==> config.mk <==
export PLATFORM = asap7
export DESIGN_NAME = sr_latch_driver
export DESIGN_NICKNAME = d
export VERILOG_FILES = /design/src/rtl/sr_latch_driver_pkg.sv /design/src/rtl/sr_debounce.sv /design/src/rtl/sr_latch_driver.sv
export SDC_FILE = /design/constraint.sdc
export NUM_CORES = 1
export LEC_CHECK = 0
export ABC_AREA = 0
export BUFFER_PORTS_ARGS = -buffer_cell BUFx2_ASAP7_75t_R
export CAP_MARGIN = 20
export CORE_MARGIN = 1
export CORE_UTILIZATION = 53
export CORNER = BC
export CTS_BUF_LIST = BUFx8_ASAP7_75t_R
export CTS_CLUSTER_DIAMETER = 5
export CTS_CLUSTER_SIZE = 24
export DETAILED_ROUTE_END_ITERATION = 10
export GPL_ROUTABILITY_DRIVEN = 0
export GPL_TIMING_DRIVEN = 0
export MAX_ROUTING_LAYER = M5
export PLACE_DENSITY_LB_ADDON = 0.08
export SLEW_MARGIN = 15
export SYNTH_ARGS = -nofsm -noshare
export SYNTH_HDL_FRONTEND = slang
export SYNTH_SLANG_ARGS = --single-unit
==> constraint.sdc <==
# times in ps, capacitances in fF
create_clock -name clk -period 165 [get_ports clk]
set_input_delay 49.5 -clock clk [delete_from_list [all_inputs] [get_ports clk]]
set_output_delay 49.5 -clock clk [all_outputs]
set_load 10 [all_outputs]
==> src/rtl/sr_latch_driver_pkg.sv <==
// Shared definitions for the SR latch driver: FSM state encoding, pending-request
// bundle and default timing parameters.
package sr_latch_driver_pkg;

  localparam int unsigned DEF_DB_CNT    = 4;
  localparam int unsigned DEF_PULSE_LEN = 2;

  typedef enum logic [1:0] {
    IDLE  = 2'd0,
    SET_P = 2'd1,
    RST_P = 2'd2,
    GAP   = 2'd3
  } drv_state_e;

  // Requests that arrived while a pulse or gap was in progress (depth 1 each).
  typedef struct packed {
    logic s;
    logic r;
  } pend_t;

endpackage

==> src/rtl/sr_debounce.sv <==
// One request channel: two-flop synchronizer, consecutive-sample debounce and a
// single-cycle strobe on each debounced rising edge.
module sr_debounce
  import sr_latch_driver_pkg::*;
#(
  parameter int unsigned DB_CNT = DEF_DB_CNT
) (
  input  logic clk,
  input  logic rst_n,
  input  logic raw_i,
  output logic req_o
);

  localparam int unsigned CW = $clog2(DB_CNT + 1);
  localparam logic [CW-1:0] CNT_LAST = CW'(DB_CNT - 1);

  logic [1:0]    sync_q;
  logic          synced;
  logic          stable_q;
  logic          stable_d;
  logic          stable_dly_q;
  logic [CW-1:0] cnt_q;
  logic [CW-1:0] cnt_d;

  assign synced = sync_q[1];

  always_comb begin
    // NOTE: every output gets a default first so no path leaves it unassigned (no latch).
    stable_d = stable_q;
    cnt_d    = '0;
    if (synced != stable_q) begin
      if (cnt_q == CNT_LAST) begin
        stable_d = synced;
      end else begin
        cnt_d = cnt_q + 1'b1;
      end
    end
  end

  always_ff @(posedge clk or negedge rst_n) begin
    if (!rst_n) begin
      sync_q       <= '0;
      stable_q     <= 1'b0;
      stable_dly_q <= 1'b0;
      cnt_q        <= '0;
    end else begin
      // NOTE: non-blocking so every flop samples the pre-edge value of its neighbours.
      sync_q       <= {sync_q[0], raw_i};
      stable_q     <= stable_d;
      stable_dly_q <= stable_q;
      cnt_q        <= cnt_d;
    end
  end

  assign req_o = stable_q & ~stable_dly_q;

endmodule

==> src/rtl/sr_latch_driver.sv <==
// Conditions raw set/reset requests into non-overlapping, fixed-length active-low
// pulses for a NAND SR latch; sbar and rbar are never low together.
module sr_latch_driver
  import sr_latch_driver_pkg::*;
#(
  parameter int unsigned DB_CNT    = DEF_DB_CNT,
  parameter int unsigned PULSE_LEN = DEF_PULSE_LEN
) (
  input  logic clk,
  input  logic rst_n,
  input  logic set_raw,
  input  logic reset_raw,
  output logic sbar,
  output logic rbar,
  output logic busy,
  output logic conflict
);

  localparam int unsigned PCW = $clog2(PULSE_LEN + 1);
  localparam logic [PCW-1:0] PCNT_LAST = PCW'(PULSE_LEN - 1);

  logic set_req;
  logic reset_req;

  drv_state_e     state_q, state_d;
  logic [PCW-1:0] pcnt_q, pcnt_d;
  pend_t          pend_q, pend_d;
  logic           conflict_d;
  logic           sbar_q, rbar_q, busy_q, conflict_q;

  sr_debounce #(.DB_CNT(DB_CNT)) u_db_set (
    .clk   (clk),
    .rst_n (rst_n),
    .raw_i (set_raw),
    .req_o (set_req)
  );

  sr_debounce #(.DB_CNT(DB_CNT)) u_db_rst (
    .clk   (clk),
    .rst_n (rst_n),
    .raw_i (reset_raw),
    .req_o (reset_req)
  );

  always_comb begin
    state_d    = state_q;
    pcnt_d     = pcnt_q;
    pend_d     = pend_q;
    conflict_d = 1'b0;
    unique case (state_q)
      IDLE: begin
        pcnt_d = '0;
        if (set_req && reset_req) begin
          // Simultaneous requests: reset wins and the set request is dropped.
          state_d    = RST_P;
          pend_d.r   = 1'b0;
          conflict_d = 1'b1;
        end else if (reset_req || pend_q.r) begin
          state_d  = RST_P;
          pend_d.r = 1'b0;
          pend_d.s = pend_q.s | set_req;
        end else if (set_req || pend_q.s) begin
          state_d  = SET_P;
          pend_d.s = 1'b0;
        end
      end
      SET_P, RST_P: begin
        if (pcnt_q == PCNT_LAST) begin
          state_d = GAP;
          pcnt_d  = '0;
        end else begin
          pcnt_d = pcnt_q + 1'b1;
        end
        pend_d.s   = pend_q.s | set_req;
        pend_d.r   = pend_q.r | reset_req;
        conflict_d = set_req & reset_req;
      end
      GAP: begin
        state_d    = IDLE;
        pend_d.s   = pend_q.s | set_req;
        pend_d.r   = pend_q.r | reset_req;
        conflict_d = set_req & reset_req;
      end
    endcase
  end

  // Outputs decode the next state so they change on the same edge as the state.
  always_ff @(posedge clk or negedge rst_n) begin
    if (!rst_n) begin
      state_q    <= IDLE;
      pcnt_q     <= '0;
      pend_q     <= '0;
      sbar_q     <= 1'b1;
      rbar_q     <= 1'b1;
      busy_q     <= 1'b0;
      conflict_q <= 1'b0;
    end else begin
      state_q    <= state_d;
      pcnt_q     <= pcnt_d;
      pend_q     <= pend_d;
      sbar_q     <= (state_d != SET_P);
      rbar_q     <= (state_d != RST_P);
      busy_q     <= (state_d != IDLE);
      conflict_q <= conflict_d;
    end
  end

  assign sbar     = sbar_q;
  assign rbar     = rbar_q;
  assign busy     = busy_q;
  assign conflict = conflict_q;

endmodule

==> impl_metrics.tcl, run 1 <==
set metrics [dict create \
    status "complete, no violations" \
    start_kind "register" \
    cts_tree "done" \
    slew_headroom 0.749 \
    synthFlopType "DFFASRHQNx1" \
    fin_crit_ps 155 \
    fin_nets 126 \
    wl_m2_um 64 \
    die_y_um 7.27 \
    regArea_um2 9.10 \
    min_period_over_period 0.942 \
    crit_fanout 1 \
    endpoint_kind "output port" \
    nFillCells 133 \
    finalCoreUtilization 0.666 \
    insertion_delay_ps 34 \
    yosysSeqAreaShare 0.617 \
    peakVddDrop_v 0.0185 \
    grt_first_pass_wirelength_um 304 \
    path_class "register to output port" \
    drc 0 \
    synthToLayoutAreaGrowth_pct 21.4 \
    power.density_nw_per_um2 51900 \
    rows 19 \
    yosysWarnings 1 \
    p_leak_uw 0.00777 \
    cts_max_level 1 \
    dr.pass1.iters 2 \
    cts_resized 0 \
    die_x_um 7.27 \
    critPathTopFamily "flip-flops" \
    syn_avg_cell_area_um2 0.169 \
    ys_types 22 \
    dieArea_um2 52.9 \
    post-place-cells 155 \
    setup_tns_ps 0 \
    cts_inserted_buffers 3 \
    synthArstFlopShare 1.00 \
    wl_m3_um 82 \
    critPathArrivalTime_ps 106 \
    io_pins 8 \
    core_area_um2 26.9 \
    antennaDiodeCount 0 \
    drt_iter0_markers 22 \
    max_stage_delay_ps 39 \
    final-hold-violation-count 0 \
    path_cells "INVx1, BUFx2" \
    setup_viol_count_final 0 \
    start_util 0.549 \
    final_cells 158 \
    port_buffers 7 \
    grt_max_degree 25 \
    hp-class "input pin to register" \
    rsz0062_at_grt "no" \
    slew_violations 0 \
    wl_per_cell_um 1.03 \
    ys_ff_latch 24 \
    clkTransAtPathRegs_ps 12 \
    critPathSlowestCell "DFFASRHQNx1" \
    clock-sinks 24 \
    tightest_slew_ps 80.3 \
    cp_num_buf_inv 2 \
    drive_above_1_share 0.275 \
    multiInputGateArea_um2 4.49 \
    grtUsageTotal 0.0595 \
    cts_setup_buffers 0 \
    grt_pass1_vias 724 \
    worstPathRequired_ps 116 \
    vias 759 \
    cap_violations 0 \
    cts_max_path_buffers 2 \
    syn_area_um2 14.7 \
    ant_nets 0 \
    dp_hpwl_um 124 \
    final_cell_mix "DFFASRHQNx1, TIEHIx1, INVx1, BUFx2, AND2x2" \
    syn-instance-count 87 \
    via_per_inst 4.80 \
    route.m4.wl_um 11 \
    wl_um 162 \
    grt.overflow.total 0 \
    cts_root_buf "BUFx8" \
    fin_skew_ps 1.13 \
    fmax_mhz 6440 \
    hold_buffers 0 \
]
-- stage by stage --
| step | worst slack [ps] | instance area (um2) | total power (uW) | hold slack (ps) |
|---|---|---|---|---|
| finish | 9.62 | 17.9 | 929 | 13.8 |
| global route | 4.91 | 17.9 | 962 | 13.1 |
| CTS | 8.75 | 17.9 | 936 | 13.6 |
| detailed placement | 29.7 | 17.4 | 792 | 31.2 |
| global placement | 29.8 | 17.4 | 787 | 30.9 |
| floorplan | 33.6 | 15.7 | 744 | 23.7 |
-- sequential cells by signal, summed over array words and instances (netlist names) --
signal	cells
u_db_rst.cnt_q	3
u_db_set.cnt_q	3
pcnt_q	2
pend_q	2
state_q	2
u_db_rst.sync_q	2
u_db_set.sync_q	2
busy	1
conflict	1
rbar	1
sbar	1
u_db_rst.stable_dly_q	1
u_db_rst.stable_q	1
u_db_set.stable_dly_q	1
u_db_set.stable_q	1
-- worst reg2reg max path, stage by stage (launching register included) --
cell	delay [ps]
DFFASRHQNx1	42
BUFx6f	18
AND2x4	18
AND3x1	14
OR3x1	22
AOI21x1	9
-- cells in the mapped netlist (2+ instances only) --
| library cell | n | area [um2] |
|---|---|---|
| AND2x2 | 6 | 0.525 |
| AND3x1 | 3 | 0.262 |
| OR3x1 | 4 | 0.350 |
| DFFASRHQNx1 | 24 | 9.10 |
| AOI21x1 | 5 | 0.583 |
| INVx1 | 17 | 0.744 |
| NOR2x1 | 4 | 0.350 |
| BUFx6f | 2 | 0.292 |
| OA211x2 | 2 | 0.233 |
| NAND2x1 | 2 | 0.175 |
| XOR2x2 | 4 | 0.642 |
| AO21x1 | 2 | 0.175 |
| OA21x2 | 3 | 0.306 |
-- power breakdown --
group          internal [uW]  switching (uW)
logic                    208             210
registers                307            59.7
clock network           82.8            61.4
total                    598             331
-- per-layer routing --
metal  up-vias  track usage  share of wire
M4           7       0.0179          0.068
M5           0       0.0174          0.019
M3          21       0.0888           0.51
M2         422        0.101           0.40
M1         309            -              -
M7           -            -              0
M6           0            -              0
-- cell families after synthesis --
| family | count (synthesis) | share of synthesized area |
|---|---|---|
| AO/OA/AOI/OAI | 14 | 0.106 |
| XOR/XNOR | 5 | 0.0544 |
| adder cells (fa/ha/maj) | 1 | 0.00890 |
| buffers and inverters | 20 | 0.0752 |
| flip-flops | 24 | 0.617 |
| other | 1 | 0.00297 |
| AND/OR/NAND/NOR | 22 | 0.136 |
-- final timing paths --
kind | from | slack (ps) | end | cells past startpoint
max | sbar | 10 | sbar | 2
min | set_raw | 14 | u_db_set.sync_q[0] | 1
max reg2reg | state_q[0] | 28 | pend_q[1] | 5
min reg2reg | u_db_rst.sync_q[0] | 31 | u_db_rst.sync_q[1] | 1
max in group asynchronous | rst_n | 99 | rbar | 1
min in group asynchronous | rst_n | 23 | pcnt_q[1] | 1
-- area by class of cell --
type,count,share of cell area
plain buffers,2,0.0163
clock buffers,3,0.0293
inverters,18,0.0456
multi-input cells,42,0.251
flip-flops and latches,24,0.509
well taps,38,0.0619
tie cells,24,0.0587
repair buffers,7,0.0285
(Power assumes the default switching activity.)
==> run 2: changes to the inputs <==
- SETUP_SLACK_MARGIN: default -> 10.0
==> run 2 against run 1 <==
Against the previous run: sequential power is essentially flat; clock power is essentially flat; critical path depth did not move; core utilization rose by 0.43 points; final area grew 0.65%; non-clock buffer count unchanged; wire length increased by 0.62%.
==> impl_metrics.tcl, run 2 (synthesized netlist as in run 1, its figures left out) <==
set metrics [dict create \
    route.m4.wl_um 11 \
    fin_skew_ps 1.13 \
    synthToLayoutAreaGrowth_pct 22.2 \
    wl_m2_um 64 \
    worstPathRequired_ps 116 \
    dp_hpwl_um 124 \
    regArea_um2 9.10 \
    post-place-cells 155 \
    grt_max_degree 25 \
    cap_violations 0 \
    p_leak_uw 0.00794 \
    port_buffers 7 \
    setup_viol_count_final 0 \
    start_kind "register" \
    endpoint_kind "output port" \
    grt_pass1_vias 730 \
    reg_top3 "u_db_rst.cnt_q (3), u_db_set.cnt_q (3)" \
    insertion_delay_ps 34 \
    clock-sinks 24 \
    fmax_mhz 6610 \
    fin_crit_ps 151 \
    use_m3 0.0894 \
    io_pins 8 \
    grt_use_m2 0.101 \
    grtUsageTotal 0.0597 \
    nFillCells 137 \
    core_area_um2 26.9 \
    drt_iter0_markers 22 \
    via_per_inst 4.83 \
    setup_tns_ps 0 \
    cts_root_buf "BUFx8" \
    rows 19 \
    crit_fanout 1 \
    slew_headroom 0.749 \
    die_y_um 7.27 \
    ant_nets 0 \
    dieArea_um2 52.9 \
    critPathArrivalTime_ps 102 \
    wl_per_cell_um 1.03 \
    vias 763 \
    cts_max_path_buffers 2 \
    final-hold-violation-count 0 \
    wl_m3_um 83 \
    multiInputGateArea_um2 4.49 \
    cts_tree "done" \
    min_period_over_period 0.917 \
    slew_violations 0 \
    cts_inserted_buffers 3 \
    tightest_slew_ps 80.3 \
    fin_nets 126 \
    final_cell_mix "DFFASRHQNx1, TIEHIx1, INVx1, AND2x2, AOI21x1" \
    clkTransAtPathRegs_ps 12 \
    power.density_nw_per_um2 52200 \
    dr.pass1.iters 2 \
    drive_above_1_share 0.275 \
    die_x_um 7.27 \
    grt_use_m4 0.0179 \
    grt.overflow.total 0 \
    hp-class "input pin to register" \
    final_cells 158 \
    path_class "register to output port" \
    busiest_layer "M2" \
    antennaDiodeCount 0 \
    drc 0 \
    wl_um 163 \
    status "complete, no violations" \
    grt_first_pass_wirelength_um 304 \
    cts_max_level 1 \
    start_util 0.549 \
    rsz0062_at_grt "no" \
    peakVddDrop_v 0.0186 \
]
-- run 2: area by class of cell --
class,instances,share of cell area
flip-flops and latches,24,0.505
repair buffers,7,0.0348
well taps,38,0.0615
tie cells,24,0.0583
inverters,18,0.0453
multi-input cells,42,0.249
clock buffers,3,0.0291
plain buffers,2,0.0162
-- run 2: timing repair --
item,in CTS,in global routing
setup endpoints to repair,4,2
hold buffers,0,0
setup buffers,0,0
resized for setup,4,2
-- run 2: power by group --
group          internal (uW)  total (uW)  switching [uW]
clock                   82.8         144            61.4
combinational            217         429             212
sequential               307         367            59.7
total                    606         940             333
-- run 2: stage by stage --
step | cell area [um2] | util | total power (uW) | worst slack (ps) | hold slack, ps
after detailed placement | 17.4 | 0.646 | 792 | 29.7 | 31.2
final | 18.0 | 0.670 | 940 | 13.7 | 13.8
after floorplan | 15.7 | - | 744 | 33.6 | 23.7
after global placement | 17.4 | 0.646 | 787 | 29.8 | 30.9
after global routing | 18.0 | 0.670 | 972 | 10.0 | 13.1
after CTS | 17.9 | 0.668 | 942 | 13.2 | 13.6
-- run 2: worst max-delay path, cell delays in order, from the launching register on --
cell and delay, ps:
DFFASRHQNx1 39, INVx1 8, BUFx3 21
-- run 2: worst paths after layout --
check	startpoint	to	slack (ps)	depth (start not counted)
worst max-delay path	sbar	sbar	14	2
worst min-delay path	set_raw	u_db_set.sync_q[0]	14	1
worst max register to register	state_q[0]	pend_q[1]	28	5
worst min register to register	u_db_rst.sync_q[0]	u_db_rst.sync_q[1]	31	1
max in group asynchronous	rst_n	rbar	99	1
min in group asynchronous	rst_n	pcnt_q[1]	23	1
-- run 2: metal layers --
| layer | share of wire | up-vias |
|---|---|---|
| M7 | 0 | - |
| M6 | 0 | 0 |
| M5 | 0.018 | 0 |
| M4 | 0.067 | 7 |
| M3 | 0.51 | 21 |
| M2 | 0.39 | 426 |
| M1 | - | 309 |
==> run 3: changes to the inputs <==
- PLACE_DENSITY: default -> 0.73
- PLACE_DENSITY_LB_ADDON: 0.08 -> default
==> run 3 against run 2 <==
Against the previous run: clock-buffer cell count increased by 1; die area unchanged; wire length decreased by 0.61%; largest cell class unchanged; final area increased by 0.65%; cell count increased by 0.63%; worst setup slack improved by 0.17 ps; via count decreased by 2.2%; global-route usage about the same.
==> impl_metrics.tcl, run 3 (synthesized netlist as in run 1, its figures left out) <==
set metrics [dict create \
    fin_nets 126 \
    path_cells "INVx1, BUFx3" \
    wl_m2_um 62 \
    critPathSlowestCell "DFFASRHQNx1" \
    cp_num_buf_inv 2 \
    ant_nets 0 \
    vias 746 \
    grtUsageTotal 0.0597 \
    hold_ws_ps 13.5 \
    insertion_delay_ps 34 \
    dr.pass1.iters 3 \
    regArea_um2 9.10 \
    multiInputGateArea_um2 4.49 \
    antennaDiodeCount 0 \
    cts_root_buf "BUFx8" \
    final_cell_mix "DFFASRHQNx1, TIEHIx1, INVx1, AND2x2, AOI21x1" \
    endpoint_kind "output port" \
    min_to "u_db_set.sync_q[0]" \
    via_per_inst 4.69 \
    fin_crit_ps 151 \
    fmax_mhz 6620 \
    r2r_cells 5 \
    grt.overflow.total 0 \
    start_kind "register" \
    setup_tns_ps 0 \
    critPathArrivalTime_ps 102 \
    wl_m3_um 83 \
    hp-class "input pin to register" \
    start_util 0.549 \
    cts_tree "done" \
    synthToLayoutAreaGrowth_pct 23.0 \
    drc 0 \
    reg_top3 "u_db_rst.cnt_q (3), u_db_set.cnt_q (3)" \
    timing.rr.start "state_q[0]" \
    core_area_um2 26.9 \
    path_class "register to output port" \
    min-delay-start "set_raw" \
    clock-sinks 24 \
    dieArea_um2 52.9 \
    crit_fanout 1 \
    die_x_um 7.27 \
    placed_area_um2 17.4 \
    rows 19 \
    dp_hpwl_um 126 \
    setup_viol_count_final 0 \
    critPathTopFamily "flip-flops" \
    drt_iter0_markers 7 \
    tightest_slew_ps 75.6 \
    cts_max_path_buffers 2 \
    cts_max_level 1 \
    min_period_over_period 0.916 \
    clkTransAtPathRegs_ps 12 \
    fin_skew_ps 1.29 \
    r2r-end "pend_q[1]" \
    port_buffers 7 \
    wl_per_cell_um 1.02 \
    drive_above_1_share 0.281 \
    worstPathRequired_ps 116 \
    cap_violations 0 \
    cts_resized 4 \
    hold_buffers 0 \
    power.density_nw_per_um2 53300 \
    power_uw 966 \
    p_leak_uw 0.00804 \
    grt_max_degree 25 \
    max_stage_delay_ps 39 \
    peakVddDrop_v 0.0224 \
    slew_headroom 0.764 \
    grt_pass1_vias 760 \
    fin_area_um2 18.1 \
    r2r_slack_ps 27 \
    rsz0062_at_grt "no" \
    io_pins 8 \
    startpoint "busy" \
    holdPathStages 1 \
    grt_first_pass_wirelength_um 306 \
    wl_um 162 \
    route.m4.wl_um 14 \
    cts_setup_buffers 0 \
    nFillCells 140 \
    status "complete, no violations" \
    slew_violations 0 \
    die_y_um 7.27 \
    cts_inserted_buffers 3 \
    final-hold-violation-count 0 \
]
-- run 3: how the worst max path moves through the flow --
stage	slack, ps	cells after the start	to
2_1_floorplan	34	5	pend_q[1]
3_3_place_gp	30	5	pend_q[1]
5_1_grt	10	2	conflict
4_1_cts	13	2	busy
6_report	14	2	busy
3_5_place_dp	29	5	pend_q[1]
-- run 3: area by class of cell --
| type | count | share of cell area |
|---|---|---|
| plain buffers | 2 | 0.0161 |
| tie cells | 24 | 0.0579 |
| flip-flops and latches | 24 | 0.502 |
| multi-input cells | 42 | 0.248 |
| well taps | 38 | 0.0611 |
| repair buffers | 7 | 0.0314 |
| inverters | 18 | 0.0451 |
| clock buffers | 4 | 0.0386 |
-- run 3: per-stage QoR --
step | worst slack, ps | cells | utilization
floorplan | 33.6 | 110 | -
global placement | 29.8 | 155 | 0.646
detailed placement | 28.5 | 155 | 0.646
CTS | 13.2 | 159 | 0.674
global route | 10.3 | 159 | 0.674
finish | 13.9 | 159 | 0.674
-- run 3: metal layers --
metal / GRT usage / part of all wire / vias to the layer above
M2: 0.102 / 0.38 / 411
M5: 0.0158 / 0.012 / 0
M6: - / 0 / 0
M7: - / 0 / -
M3: 0.0912 / 0.51 / 22
M4: 0.0154 / 0.086 / 3
M1: - / - / 310
-- run 3: where the power goes --
part	switching, uW	internal [uW]	total [uW]
Clock	64.8	110	174
Combinational	211	214	424
Sequential	60.3	307	367
Total	336	630	966
